## src/rtl/cpu_defs_pkg.sv

```systemverilog
// Shared CPU definitions: stall vector bit positions, the NOP encoding and
// the fetch-response tracking states used by the IF/ID stage.
package cpu_defs_pkg;

  localparam int STALL_PC = 0;
  localparam int STALL_IF = 1;
  localparam int STALL_ID = 2;

  localparam logic [31:0] NOP_INST = 32'h0000_0000;

  typedef enum logic [1:0] {
    EMPTY,
    LIVE,
    HELD
  } if_state_t;

endpackage

```

## src/rtl/if_id_stage_if.sv

```systemverilog
// Instruction SRAM port: the fetch stage is the master that drives enable and
// address, and the memory returns read data one cycle later.
interface if_id_stage_if;

  logic        inst_sram_en;
  logic [31:0] inst_sram_addr;
  logic [31:0] inst_sram_rdata;

  modport master (
    output inst_sram_en,
    output inst_sram_addr,
    input  inst_sram_rdata
  );

  modport slave (
    input  inst_sram_en,
    input  inst_sram_addr,
    output inst_sram_rdata
  );

endinterface

```

## src/rtl/if_hold_buf.sv

```systemverilog
// Fetch-response tracker: pairs late SRAM data with its PC and keeps one
// instruction alive while IF is stalled (EMPTY / LIVE / HELD).
module if_hold_buf
  import cpu_defs_pkg::*;
(
  input  logic        clk,
  input  logic        rst,
  input  logic        flush,
  input  logic        stall_if,
  input  logic        issue,
  input  logic [31:0] req_pc,
  input  logic        req_adel,
  input  logic [31:0] rdata,
  output logic        dlv_v,
  output logic [31:0] dlv_pc,
  output logic [31:0] dlv_inst,
  output logic        dlv_adel
);

  if_state_t   state_q, state_d;
  logic [31:0] resp_pc_q;
  logic        resp_adel_q;
  logic [31:0] hold_pc_q, hold_inst_q;
  logic        hold_adel_q;
  logic [31:0] resp_inst;

  // A misaligned slot never touched the SRAM, so its data is meaningless.
  assign resp_inst = resp_adel_q ? NOP_INST : rdata;

  always_comb begin
    // NOTE: default first so every path assigns state_d and no latch is inferred.
    state_d = state_q;
    unique case (state_q)
      EMPTY:   state_d = issue ? LIVE : EMPTY;
      LIVE:    state_d = stall_if ? HELD : (issue ? LIVE : EMPTY);
      HELD:    state_d = stall_if ? HELD : (issue ? LIVE : EMPTY);
      default: state_d = EMPTY;
    endcase
    if (flush) state_d = EMPTY;
  end

  always_ff @(posedge clk) begin
    // NOTE: non-blocking assignments so every register samples pre-edge values.
    if (rst) begin
      state_q     <= EMPTY;
      resp_pc_q   <= '0;
      resp_adel_q <= 1'b0;
    end else begin
      state_q <= state_d;
      if (issue) begin
        resp_pc_q   <= req_pc;
        resp_adel_q <= req_adel;
      end
    end
  end

  // NOTE: hold data is not reset; it is only observed when state_q == HELD.
  always_ff @(posedge clk) begin
    if (state_q == LIVE && stall_if) begin
      hold_pc_q   <= resp_pc_q;
      hold_inst_q <= resp_inst;
      hold_adel_q <= resp_adel_q;
    end
  end

  assign dlv_v    = (state_q == LIVE) || (state_q == HELD);
  assign dlv_pc   = (state_q == HELD) ? hold_pc_q   : resp_pc_q;
  assign dlv_inst = (state_q == HELD) ? hold_inst_q : resp_inst;
  assign dlv_adel = (state_q == HELD) ? hold_adel_q : resp_adel_q;

endmodule

```

## src/rtl/if_id_stage.sv

```systemverilog
// IF/ID stage: drives the instruction SRAM from pc_i and registers PC/inst into ID.
// Optional fetch alignment check enabled by defining IF_ADEL_CHECK_EN.
module if_id_stage
  import cpu_defs_pkg::*;
#(
  parameter logic [31:0] RESET_PC = 32'h0000_0000
) (
  input  logic                 clk,
  input  logic                 rst,
  input  logic [31:0]          pc_i,
  input  logic                 ce_i,
  input  logic [5:0]           stall,
  input  logic                 flush,
  if_id_stage_if.master        sram,
  output logic [31:0]          id_pc,
  output logic [31:0]          id_inst,
  output logic                 id_valid,
  output logic                 id_excp_adel
);

  logic        issue;
  logic        fetch_adel;
  logic        dlv_v;
  logic [31:0] dlv_pc, dlv_inst;
  logic        dlv_adel;
  logic        unused_stall;

  assign unused_stall = ^{stall[5:3], stall[STALL_PC]};

  // A slot is tracked even when the alignment check keeps the SRAM idle.
  assign issue = ce_i & ~stall[STALL_IF] & ~flush;

`ifdef IF_ADEL_CHECK_EN
  assign fetch_adel = (pc_i[1:0] != 2'b00);
`else
  assign fetch_adel = 1'b0;
`endif

  assign sram.inst_sram_en   = issue & ~fetch_adel;
  assign sram.inst_sram_addr = pc_i;

  if_hold_buf u_hold_buf (
    .clk      (clk),
    .rst      (rst),
    .flush    (flush),
    .stall_if (stall[STALL_IF]),
    .issue    (issue),
    .req_pc   (pc_i),
    .req_adel (fetch_adel),
    .rdata    (sram.inst_sram_rdata),
    .dlv_v    (dlv_v),
    .dlv_pc   (dlv_pc),
    .dlv_inst (dlv_inst),
    .dlv_adel (dlv_adel)
  );

  // Flush outranks every stall; a bubble keeps the previous PC.
  always_ff @(posedge clk) begin
    if (rst || flush) begin
      id_pc        <= RESET_PC;
      id_inst      <= NOP_INST;
      id_valid     <= 1'b0;
      id_excp_adel <= 1'b0;
    end else if (!stall[STALL_ID]) begin
      if (!stall[STALL_IF] && dlv_v) begin
        id_pc        <= dlv_pc;
        id_inst      <= dlv_inst;
        id_valid     <= 1'b1;
        id_excp_adel <= dlv_adel;
      end else begin
        id_inst      <= NOP_INST;
        id_valid     <= 1'b0;
        id_excp_adel <= 1'b0;
      end
    end
  end

endmodule

```

## src/flat_wrapper.sv

```systemverilog
// flat-port wrapper written by rule: the top's interface ports become plain ports
module if_id_stage_flat import cpu_defs_pkg::*;
#(
  parameter logic [31:0] RESET_PC = 32'h0000_0000
)
  (clk, rst, pc_i, ce_i, stall, flush, id_pc, id_inst, id_valid, id_excp_adel, sram_inst_sram_en, sram_inst_sram_addr, sram_inst_sram_rdata);
  if_id_stage_if sram_i ();
  input  logic clk;
  input  logic rst;
  input  logic [31:0] pc_i;
  input  logic ce_i;
  input  logic [5:0] stall;
  input  logic flush;
  output logic [31:0] id_pc;
  output logic [31:0] id_inst;
  output logic id_valid;
  output logic id_excp_adel;
  output wire logic [$bits(sram_i.inst_sram_en)-1:0] sram_inst_sram_en;
  output wire logic [$bits(sram_i.inst_sram_addr)-1:0] sram_inst_sram_addr;
  input wire logic [$bits(sram_i.inst_sram_rdata)-1:0] sram_inst_sram_rdata;
  assign sram_inst_sram_en = sram_i.inst_sram_en;
  assign sram_inst_sram_addr = sram_i.inst_sram_addr;
  assign sram_i.inst_sram_rdata = sram_inst_sram_rdata;
  if_id_stage #(.RESET_PC(RESET_PC)) u_core (.clk(clk), .rst(rst), .pc_i(pc_i), .ce_i(ce_i), .stall(stall), .flush(flush), .sram(sram_i), .id_pc(id_pc), .id_inst(id_inst), .id_valid(id_valid), .id_excp_adel(id_excp_adel));
endmodule
```

## config.mk

```make
export PLATFORM = ihp-sg13g2
export DESIGN_NAME = if_id_stage_flat
export DESIGN_NICKNAME = d
export VERILOG_FILES = /design/src/rtl/cpu_defs_pkg.sv /design/src/rtl/if_id_stage_if.sv /design/src/rtl/if_hold_buf.sv /design/src/rtl/if_id_stage.sv /design/src/flat_wrapper.sv
export SDC_FILE = /design/constraint.sdc
export NUM_CORES = 1
export LEC_CHECK = 0
export BUFFER_PORTS_ARGS = -buffer_cell sg13g2_buf_4
export CAP_MARGIN = 20
export CORE_MARGIN = 35
export CORE_UTILIZATION = 48
export DETAILED_ROUTE_END_ITERATION = 7
export PLACE_DENSITY_LB_ADDON = 0.2
export SLEW_MARGIN = 10
export SYNTH_ARGS = -nofsm -noshare
export SYNTH_HDL_FRONTEND = slang
export SYNTH_SLANG_ARGS = --single-unit
```

## constraint.sdc

```tcl
create_clock -name clk -period 1.1 [get_ports clk]
set_input_delay 0.165 -clock clk [delete_from_list [all_inputs] [get_ports clk]]
set_output_delay 0.165 -clock clk [all_outputs]
set_load 0.01 [all_outputs]
```

## ihp-sg13g2_excerpts/config.mk

```make
# Excerpt of ihp-sg13g2/config.mk
# A value set with ?= is a default, which the design's own settings replace.
export DONT_USE_CELLS += \
sg13g2_lgcp_1 \
sg13g2_sighold \
sg13g2_slgcp_1 \
sg13g2_dfrbp_2
export MIN_ROUTING_LAYER    ?= Metal2
export MAX_ROUTING_LAYER    ?= Metal5
```

## ihp-sg13g2_excerpts/tech.lef

```lef
# Excerpt of ihp-sg13g2/lef/sg13g2_tech.lef
LAYER Metal2
  TYPE ROUTING ;
  DIRECTION VERTICAL ;
  PITCH 0.48 ;
  WIDTH 0.20 ;
END Metal2
LAYER Metal3
  TYPE ROUTING ;
  DIRECTION HORIZONTAL ;
  PITCH 0.42 ;
  WIDTH 0.20 ;
END Metal3
LAYER Metal4
  TYPE ROUTING ;
  DIRECTION VERTICAL ;
  PITCH 0.48 ;
  WIDTH 0.20 ;
END Metal4
LAYER Metal5
  TYPE ROUTING ;
  DIRECTION HORIZONTAL ;
  PITCH 0.42 ;
  WIDTH 0.20 ;
END Metal5
# Excerpt of ihp-sg13g2/lef/sg13g2_stdcell.lef
SITE CoreSite
  CLASS CORE ;
  SIZE 0.48 BY 3.78 ;
END CoreSite
```

## ihp-sg13g2_excerpts/setRC.tcl

```tcl
# Excerpt of ihp-sg13g2/setRC.tcl
# kohm/um and pF/um, for estimates until the routed wires are extracted.
set_layer_rc -layer Metal2 -resistance 2.53519E-03 -capacitance 1.69121E-04
set_layer_rc -layer Metal3 -resistance 1.54329E-03 -capacitance 1.82832E-04
set_layer_rc -layer Metal4 -resistance 6.31424E-04 -capacitance 1.66454E-04
set_layer_rc -layer Metal5 -resistance 6.84051E-04 -capacitance 8.57431E-05
set_wire_rc -signal -resistance 2.07259E-03 -capacitance 1.73072E-04
set_wire_rc -clock -resistance 2.48603E-03 -capacitance 1.44812E-04
```

## ihp-sg13g2_excerpts/cells.lib

```liberty
/* Parts of the Liberty data used for synthesis and timing (excerpt, values as in the source). It
   holds, for a selection of cell families, the type with the most total area after synthesis. Some
   cells of the worst setup path after layout are included. Some of that path's arcs have their
   delay table, in full. Where several tables fit an arc's edges, the slowest sets its delay; tables
   that set no delay on this path are left out. The other tables are samples, cut to their first
   index points. Everything else is left out. */
/* ihp-sg13g2/lib/sg13g2_stdcell_typ_1p20V_25C.lib */
library (sg13g2_stdcell_typ_1p20V_25C) {
  delay_model : table_lookup;
  capacitive_load_unit (1,pf);
  leakage_power_unit : "1pW";
  time_unit : "1ns";
  voltage_unit : "1V";
  nom_temperature : 25;
  nom_voltage : 1.2;
  operating_conditions (sg13g2_stdcell_typ_1p20V_25C) {
    process : 1;
    temperature : 25;
    voltage : 1.2;
  }
  lu_table_template (TIMING_DELAY_7x7ds1) {
    variable_1 : input_net_transition;
    variable_2 : total_output_net_capacitance;
  }
  power_lut_template (passive_POWER_7x1ds1) {
    variable_1 : input_transition_time;
  }
  cell (sg13g2_a22oi_1) {
    area : 10.8486;
    cell_leakage_power : 138.865;
    pin (Y) {
      direction : "output";
      function : "!((A1*A2)+(B1*B2))";
      timing () {
        related_pin : "A2";
        timing_sense : negative_unate;
        timing_type : combinational;
        when : "(A1 * B1)";
        cell_rise (TIMING_DELAY_7x7ds1) {
          index_1 ("0.0186, 0.0966, 0.174, 0.3294, 0.6408, 1.263, 2.5074");
          index_2 ("0.001, 0.0234, 0.039, 0.0648, 0.108, 0.18, 0.3");
          values ( \
            "0.0613914, 0.19217, 0.281642, 0.430346, 0.678371, 1.09188, 1.78201", \
            "0.0914372, 0.225951, 0.315976, 0.46448, 0.713476, 1.12657, 1.81727", \
            "0.110246, 0.254308, 0.345001, 0.493732, 0.742196, 1.15669, 1.84546", \
            "0.135567, 0.304329, 0.400462, 0.552075, 0.801306, 1.21529, 1.90483", \
            "0.166234, 0.383976, 0.495571, 0.660718, 0.918833, 1.33579, 2.02576", \
            "0.19977, 0.497113, 0.636707, 0.833165, 1.12242, 1.56313, 2.26241", \
            "0.24372, 0.647254, 0.836079, 1.09066, 1.4424, 1.95054, 2.70573" \
          );
        }
      }
    }
    pin (A1) {
      direction : "input";
      capacitance : 0.00310361;
      rise_capacitance : 0.00308057;
      fall_capacitance : 0.00312665;
    }
    pin (A2) {
      direction : "input";
      capacitance : 0.00309569;
      rise_capacitance : 0.00314706;
      fall_capacitance : 0.00304433;
    }
    pin (B1) {
      direction : "input";
      capacitance : 0.00303787;
      rise_capacitance : 0.00317505;
      fall_capacitance : 0.0029007;
    }
    pin (B2) {
      direction : "input";
      capacitance : 0.00301539;
      rise_capacitance : 0.00307879;
      fall_capacitance : 0.002952;
    }
  }
  cell (sg13g2_buf_8) {
    area : 23.5872;
    pin (X) {
      direction : "output";
      function : "A";
      timing () {
        related_pin : "A";
        timing_sense : positive_unate;
        timing_type : combinational;
        cell_fall (TIMING_DELAY_7x7ds1) {
          index_1 ("0.0186, 0.0966, 0.174, 0.3294, 0.6408, 1.263, 2.5074");
          index_2 ("0.001, 0.1872, 0.312, 0.5184, 0.864, 1.44, 2.4");
          values ( \
            "0.0630408, 0.128584, 0.164302, 0.222447, 0.319423, 0.480942, 0.749679", \
            "0.100198, 0.166951, 0.202729, 0.260967, 0.357986, 0.519298, 0.787991", \
            "0.124937, 0.193854, 0.229647, 0.287936, 0.384826, 0.546217, 0.814808", \
            "0.160674, 0.234479, 0.270332, 0.328381, 0.425315, 0.58644, 0.855168", \
            "0.209615, 0.292884, 0.329405, 0.386781, 0.483137, 0.643491, 0.912004", \
            "0.270826, 0.368124, 0.405768, 0.465241, 0.5607, 0.720198, 0.98756", \
            "0.347584, 0.465706, 0.509064, 0.569767, 0.666411, 0.82741, 1.09411" \
          );
        }
      }
    }
    pin (A) {
      direction : "input";
      capacitance : 0.00856578;
      rise_capacitance : 0.00870885;
      fall_capacitance : 0.00842272;
    }
  }
  cell (sg13g2_dfrbpq_1) {
    area : 48.9888;
    cell_leakage_power : 510.516;
    pin (Q) {
      direction : "output";
      function : "IQ";
    }
    pin (CLK) {
      direction : "input";
      capacitance : 0.00276968;
      rise_capacitance : 0.00296935;
      fall_capacitance : 0.00253673;
      internal_power () {
        rise_power (passive_POWER_7x1ds1) {
          index_1 ("0.0186, 0.0966");
          values ( \
            "0.0110468, 0.0106605" \
          );
        }
      }
    }
    pin (D) {
      direction : "input";
      capacitance : 0.00141962;
      rise_capacitance : 0.00140953;
      fall_capacitance : 0.00142972;
    }
    pin (RESET_B) {
      direction : "input";
      capacitance : 0.00508666;
      rise_capacitance : 0.00509659;
      fall_capacitance : 0.00507838;
    }
    ff (IQ,IQN) {
      clear : "RESET_B'";
      clocked_on : "CLK";
      next_state : "D";
    }
  }
  cell (sg13g2_inv_1) {
    area : 5.4432;
    cell_leakage_power : 63.0032;
    pin (Y) {
      direction : "output";
      function : "!(A)";
    }
    pin (A) {
      direction : "input";
      capacitance : 0.00286745;
      rise_capacitance : 0.0029192;
      fall_capacitance : 0.00281571;
    }
  }
  cell (sg13g2_mux2_1) {
    area : 18.144;
    cell_leakage_power : 246.339;
    pin (X) {
      direction : "output";
      function : "(!S*A0)+(S*A1)";
    }
    pin (A0) {
      direction : "input";
      capacitance : 0.00278055;
      rise_capacitance : 0.00282301;
      fall_capacitance : 0.00273808;
    }
    pin (A1) {
      direction : "input";
      capacitance : 0.00288461;
      rise_capacitance : 0.0029269;
      fall_capacitance : 0.00284232;
    }
    pin (S) {
      direction : "input";
      capacitance : 0.00505031;
      rise_capacitance : 0.00509659;
      fall_capacitance : 0.00500403;
    }
  }
  cell (sg13g2_nand2_1) {
    area : 7.2576;
    cell_leakage_power : 81.2456;
    pin (Y) {
      direction : "output";
      function : "!(A*B)";
    }
    pin (A) {
      direction : "input";
      capacitance : 0.00288593;
      rise_capacitance : 0.00292764;
      fall_capacitance : 0.00284422;
    }
    pin (B) {
      direction : "input";
      capacitance : 0.00297812;
      rise_capacitance : 0.00309603;
      fall_capacitance : 0.0028602;
    }
  }
}
```

* Cells and area after synthesis, for the excerpt's cell types
Instances and area:
- dfrbpq_1 | count 163, total area 7985.2 um^2
- mux2_1 | count 128, total area 2322.4 um^2
- a22oi_1 | count 64, total area 694.3 um^2
- nand2_1 | count 67, total area 486.3 um^2
- inv_1 | count 64, total area 348.4 um^2
- other types (18) | count 123, total area 1342.7 um^2
- all cells | count 609, total area 13179.2 um^2

* Slew, load and delay along the final worst setup path
With extracted wires. A load is pins plus wire; the timer also models wire resistance, so a delay can differ from the table's value at that load.
Launch: path kind reg2reg, clock arrival at the launching flip-flop 0.3671 ns
Arc by arc:
- dfrbpq_1 | pins CLK -> Q, edge in and out rise -> rise, wire delay to the input 0.0000 ns, input slew 0.0257 ns, fanout 5, load capacitance 0.0255 pF, cell delay 0.2308 ns
- xor2_1 | pins B -> X, edge in and out rise -> rise, wire delay to the input 0.0002 ns, input slew 0.1095 ns, fanout 2, load capacitance 0.0070 pF, cell delay 0.1448 ns
- buf_2 | pins A -> X, edge in and out rise -> rise, wire delay to the input 0.0001 ns, input slew 0.0853 ns, fanout 2, load capacitance 0.0148 pF, cell delay 0.1095 ns
- a21oi_2 | pins A2 -> Y, edge in and out rise -> fall, wire delay to the input 0.0002 ns, input slew 0.0427 ns, fanout 2, load capacitance 0.0143 pF, cell delay 0.0784 ns
- buf_4 | pins A -> X, edge in and out fall -> fall, wire delay to the input 0.0001 ns, input slew 0.0680 ns, fanout 6, load capacitance 0.0380 pF, cell delay 0.1114 ns
- buf_8 | pins A -> X, edge in and out fall -> fall, wire delay to the input 0.0010 ns, input slew 0.0435 ns, fanout 6, load capacitance 0.0324 pF, cell delay 0.0858 ns
- a22oi_1 | pins A2 -> Y, edge in and out fall -> rise, wire delay to the input 0.0008 ns, input slew 0.0277 ns, fanout 1, load capacitance 0.0080 pF, cell delay 0.1058 ns
- inv_1 | pins A -> Y, edge in and out rise -> fall, wire delay to the input 0.0001 ns, input slew 0.1058 ns, fanout 1, load capacitance 0.0026 pF, cell delay 0.0466 ns
At the end point: data arrival time 1.2827 ns, data required time 1.3531 ns, slack 0.0704 ns

==> flow_metrics.env <==
export IMPL_rows=43
export IMPL_clockBufferDepth=3
export IMPL_drt_first_pass_iters=6
export IMPL_final_util=0.727
export IMPL_clock_sinks=163
export IMPL_tap_cells=0
export IMPL_synth_comb_area_leader="multiplexers"
export IMPL_peakVddDrop_mv=22.5
export IMPL_synth_compound_area_frac=0.0772
export IMPL_crit_path_top_delay_cell="dfrbpq_1"
export IMPL_syn_area_um2=13200
export IMPL_cts_root_buf="buf_8"
export IMPL_synth_area_per_cell_um2=21.6
export IMPL_fin_crit_sh=0.936
export IMPL_dpl_cell_area_um2=16900
export IMPL_drt_iter0_drc=214
export IMPL_powerDensity_nw_per_um2=799
export IMPL_grt_max_degree=17
export IMPL_crit_path_max_fanout=6
export IMPL_hold_viol=0
export IMPL_hold_ws_ns=0.0397
export IMPL_final_min_clock_period_ns=1.03
export IMPL_muxShareOfSynthArea=0.176
export IMPL_cp_arrival_ns=1.28
export IMPL_rsz0062_at_grt="true"
export IMPL_cap_violations=0
export IMPL_synthFlopType="dfrbpq_1"
export IMPL_numCtsBuffers=49
export IMPL_viasPerCell=5.09
export IMPL_required_ns=1.35
export IMPL_fillers=1102
export IMPL_final_nets=1130
export IMPL_die_w_um=236
export IMPL_final_area_um2=19600
export IMPL_track_usage=0.0697
export IMPL_synth_area_leaders="dfrbpq_1 61%, mux2_1 18%, a22oi_1 5.3%, nand2_1 3.7%, inv_1 2.6%"
export IMPL_drv_fanout=1
export IMPL_cts_tree="built"
export IMPL_drt_wirelength_per_cell_um=27.6
export IMPL_yosysUniqueCellTypes=23
export IMPL_failed_checks="max-fanout violations"
export IMPL_ant_nets=0
export IMPL_reg2reg_depth=7
export IMPL_slowest_delay_ns=0.23
export IMPL_grt_first_pass_wirelength_mm=43.5
export IMPL_yosys_area_top_type="dfrbpq_1"
export IMPL_crit_chain="xor2_1 > buf_2 > a21oi_2 > buf_4 > buf_8 > a22oi_1 > inv_1"
export IMPL_fp_dieH_um=236
export IMPL_status="finished with violations"
export IMPL_max_slew_margin=0.908
export IMPL_initial_core_util=0.490
export IMPL_drc=0
export IMPL_num_antenna_cells=0
export IMPL_ioPinCount=173
export IMPL_core_area_um2=26900
export IMPL_grt_pass1_vias=5881
export IMPL_seq_area_frac_synth=0.606
export IMPL_worstSetupPathType="flop to flop"
export IMPL_slew_viol_final=0
export IMPL_overflow=0
export IMPL_synth_xor_xnor_area_share=0.00110
export IMPL_finalSetupViolCount=0
export IMPL_die_area_um2=55600
export IMPL_totalWireLength_mm=29.1
export IMPL_vias=5380
export IMPL_power_leakage_nw=652
export IMPL_area_growth_syn_to_layout_pct=48.5
export IMPL_clk_latency_ns=0.37
export IMPL_yosysMostFrequentCell="dfrbpq_1"
export IMPL_yosysTopAreaCellShare=0.606
export IMPL_synth_seq_cells=163
export IMPL_synth_simple_area_share=0.0449
export IMPL_synth_cells=609
export IMPL_drive_above_1_share=0.257
export IMPL_port_buffers=167
export IMPL_path_clk_slew_ns=0.03
export IMPL_max_freq_mhz=971
export IMPL_htree_levels=5
export IMPL_synth_common_cells="163 x dfrbpq_1, 128 x mux2_1, 67 x nand2_1"
export IMPL_antenna_found_initial=0
export IMPL_finalWeightedCongestion=0.560
export IMPL_power_w=0.0156
export IMPL_cp_start_kind="flop"
export IMPL_cp_end_kind="flop"
export IMPL_worstMarginPinSlew_ns=0.230
export IMPL_dp_hpwl_mm=22.6
export IMPL_hold_path_class="input pin to flop"
export IMPL_hold_depth=4
export IMPL_clock_skew_ns=0.00508
export IMPL_yosys_warnings=1
-- registers in the layout, summed over array words and instances, names as in the netlist --
register / cells
u_core.id_inst: 32
u_core.id_pc: 32
u_core.id_valid: 1
u_core.u_hold_buf.hold_inst_q: 32
u_core.u_hold_buf.hold_pc_q: 32
u_core.u_hold_buf.resp_pc_q: 32
u_core.u_hold_buf.state_q: 2
-- layout by cell type (no fill, tap or decap), types with 2 or more instances in the layout --
cell             n
a21oi_1         34
a22oi_1         64
and2_1           2
buf_1           25
buf_16          17
buf_2           13
buf_4          179
buf_8           56
dfrbpq_1       162
dlygate4sd3_1   66
inv_1           67
mux2_1         128
nand2_1         67
nor2_1           2
tiehi          163
-- what timing repair did --
item	4_1_cts	5_1_grt
setup buffers	1	0
hold buffers	66	0
pin swaps	1	1
resized for setup	1	6
endpoints found under the setup margin	2	58
hold endpoints to repair	66	0
-- layout make-up --
type,instances,area (um^2),area share
inverters,65,356,0.0182
flip-flops and latches,163,7990,0.408
clock buffers,49,1500,0.0768
tie cells,164,1190,0.0608
multi-input cells,306,3960,0.202
repair buffers,307,4560,0.233
clock inverters,3,16.3,0.000834
-- cell families (layout without fill, tap and decap cells) --
group,after synthesis,count (layout)
AND/OR/NAND/NOR,78,78
multiplexers,128,128
buffers and inverters,138,424
XOR/XNOR,1,1
AO/OA/AOI/OAI,99,99
flip-flops,163,163
other,2,164
-- worst paths after layout --
| check | startpoint | to | slack (ns) |
|---|---|---|---|
| worst max-delay path | u_core.u_hold_buf.state_q[0] | u_core.id_pc[20] | 0.07 |
| worst min-delay path | stall[1] | u_core.id_valid | 0.04 |
| worst max register to register | u_core.u_hold_buf.state_q[0] | u_core.id_pc[20] | 0.07 |
| worst min register to register | u_core.id_valid | u_core.id_valid | 0.31 |
-- metrics by stage --
stage / TNS (ns) / instances / setup WS, ns
floorplan: 0 / 771 / 0.150
global placement: 0 / 938 / 0.0285
detailed placement: -0.00181 / 938 / -0.00181
CTS: 0 / 1057 / 0.0103
global route: -0.000601 / 1057 / -0.000601
finish: 0 / 1057 / 0.0704
-- layer usage --
layer   global-route usage  vias up  routed length, um
Metal5                   0        -                  0
Metal4                   0        0                347
Metal3               0.105       77              12000
Metal2               0.182     2397              16800
Metal1                   -     2906                  -
-- power by group --
group          internal [W]  switching [W]  total [W]
combinational      0.000543       0.000327   0.000870
sequential          0.00843       0.000105    0.00854
clock               0.00432        0.00191    0.00623
total                0.0133        0.00234     0.0156
-- worst max-delay path, delay by kind of cell (launching register included) --
family / cells / cell delay, ns
compound gates: 2 / 0.19
xor+xnor: 1 / 0.14
flops: 1 / 0.23
buf+inv: 4 / 0.36
(Power assumes the default switching activity.)
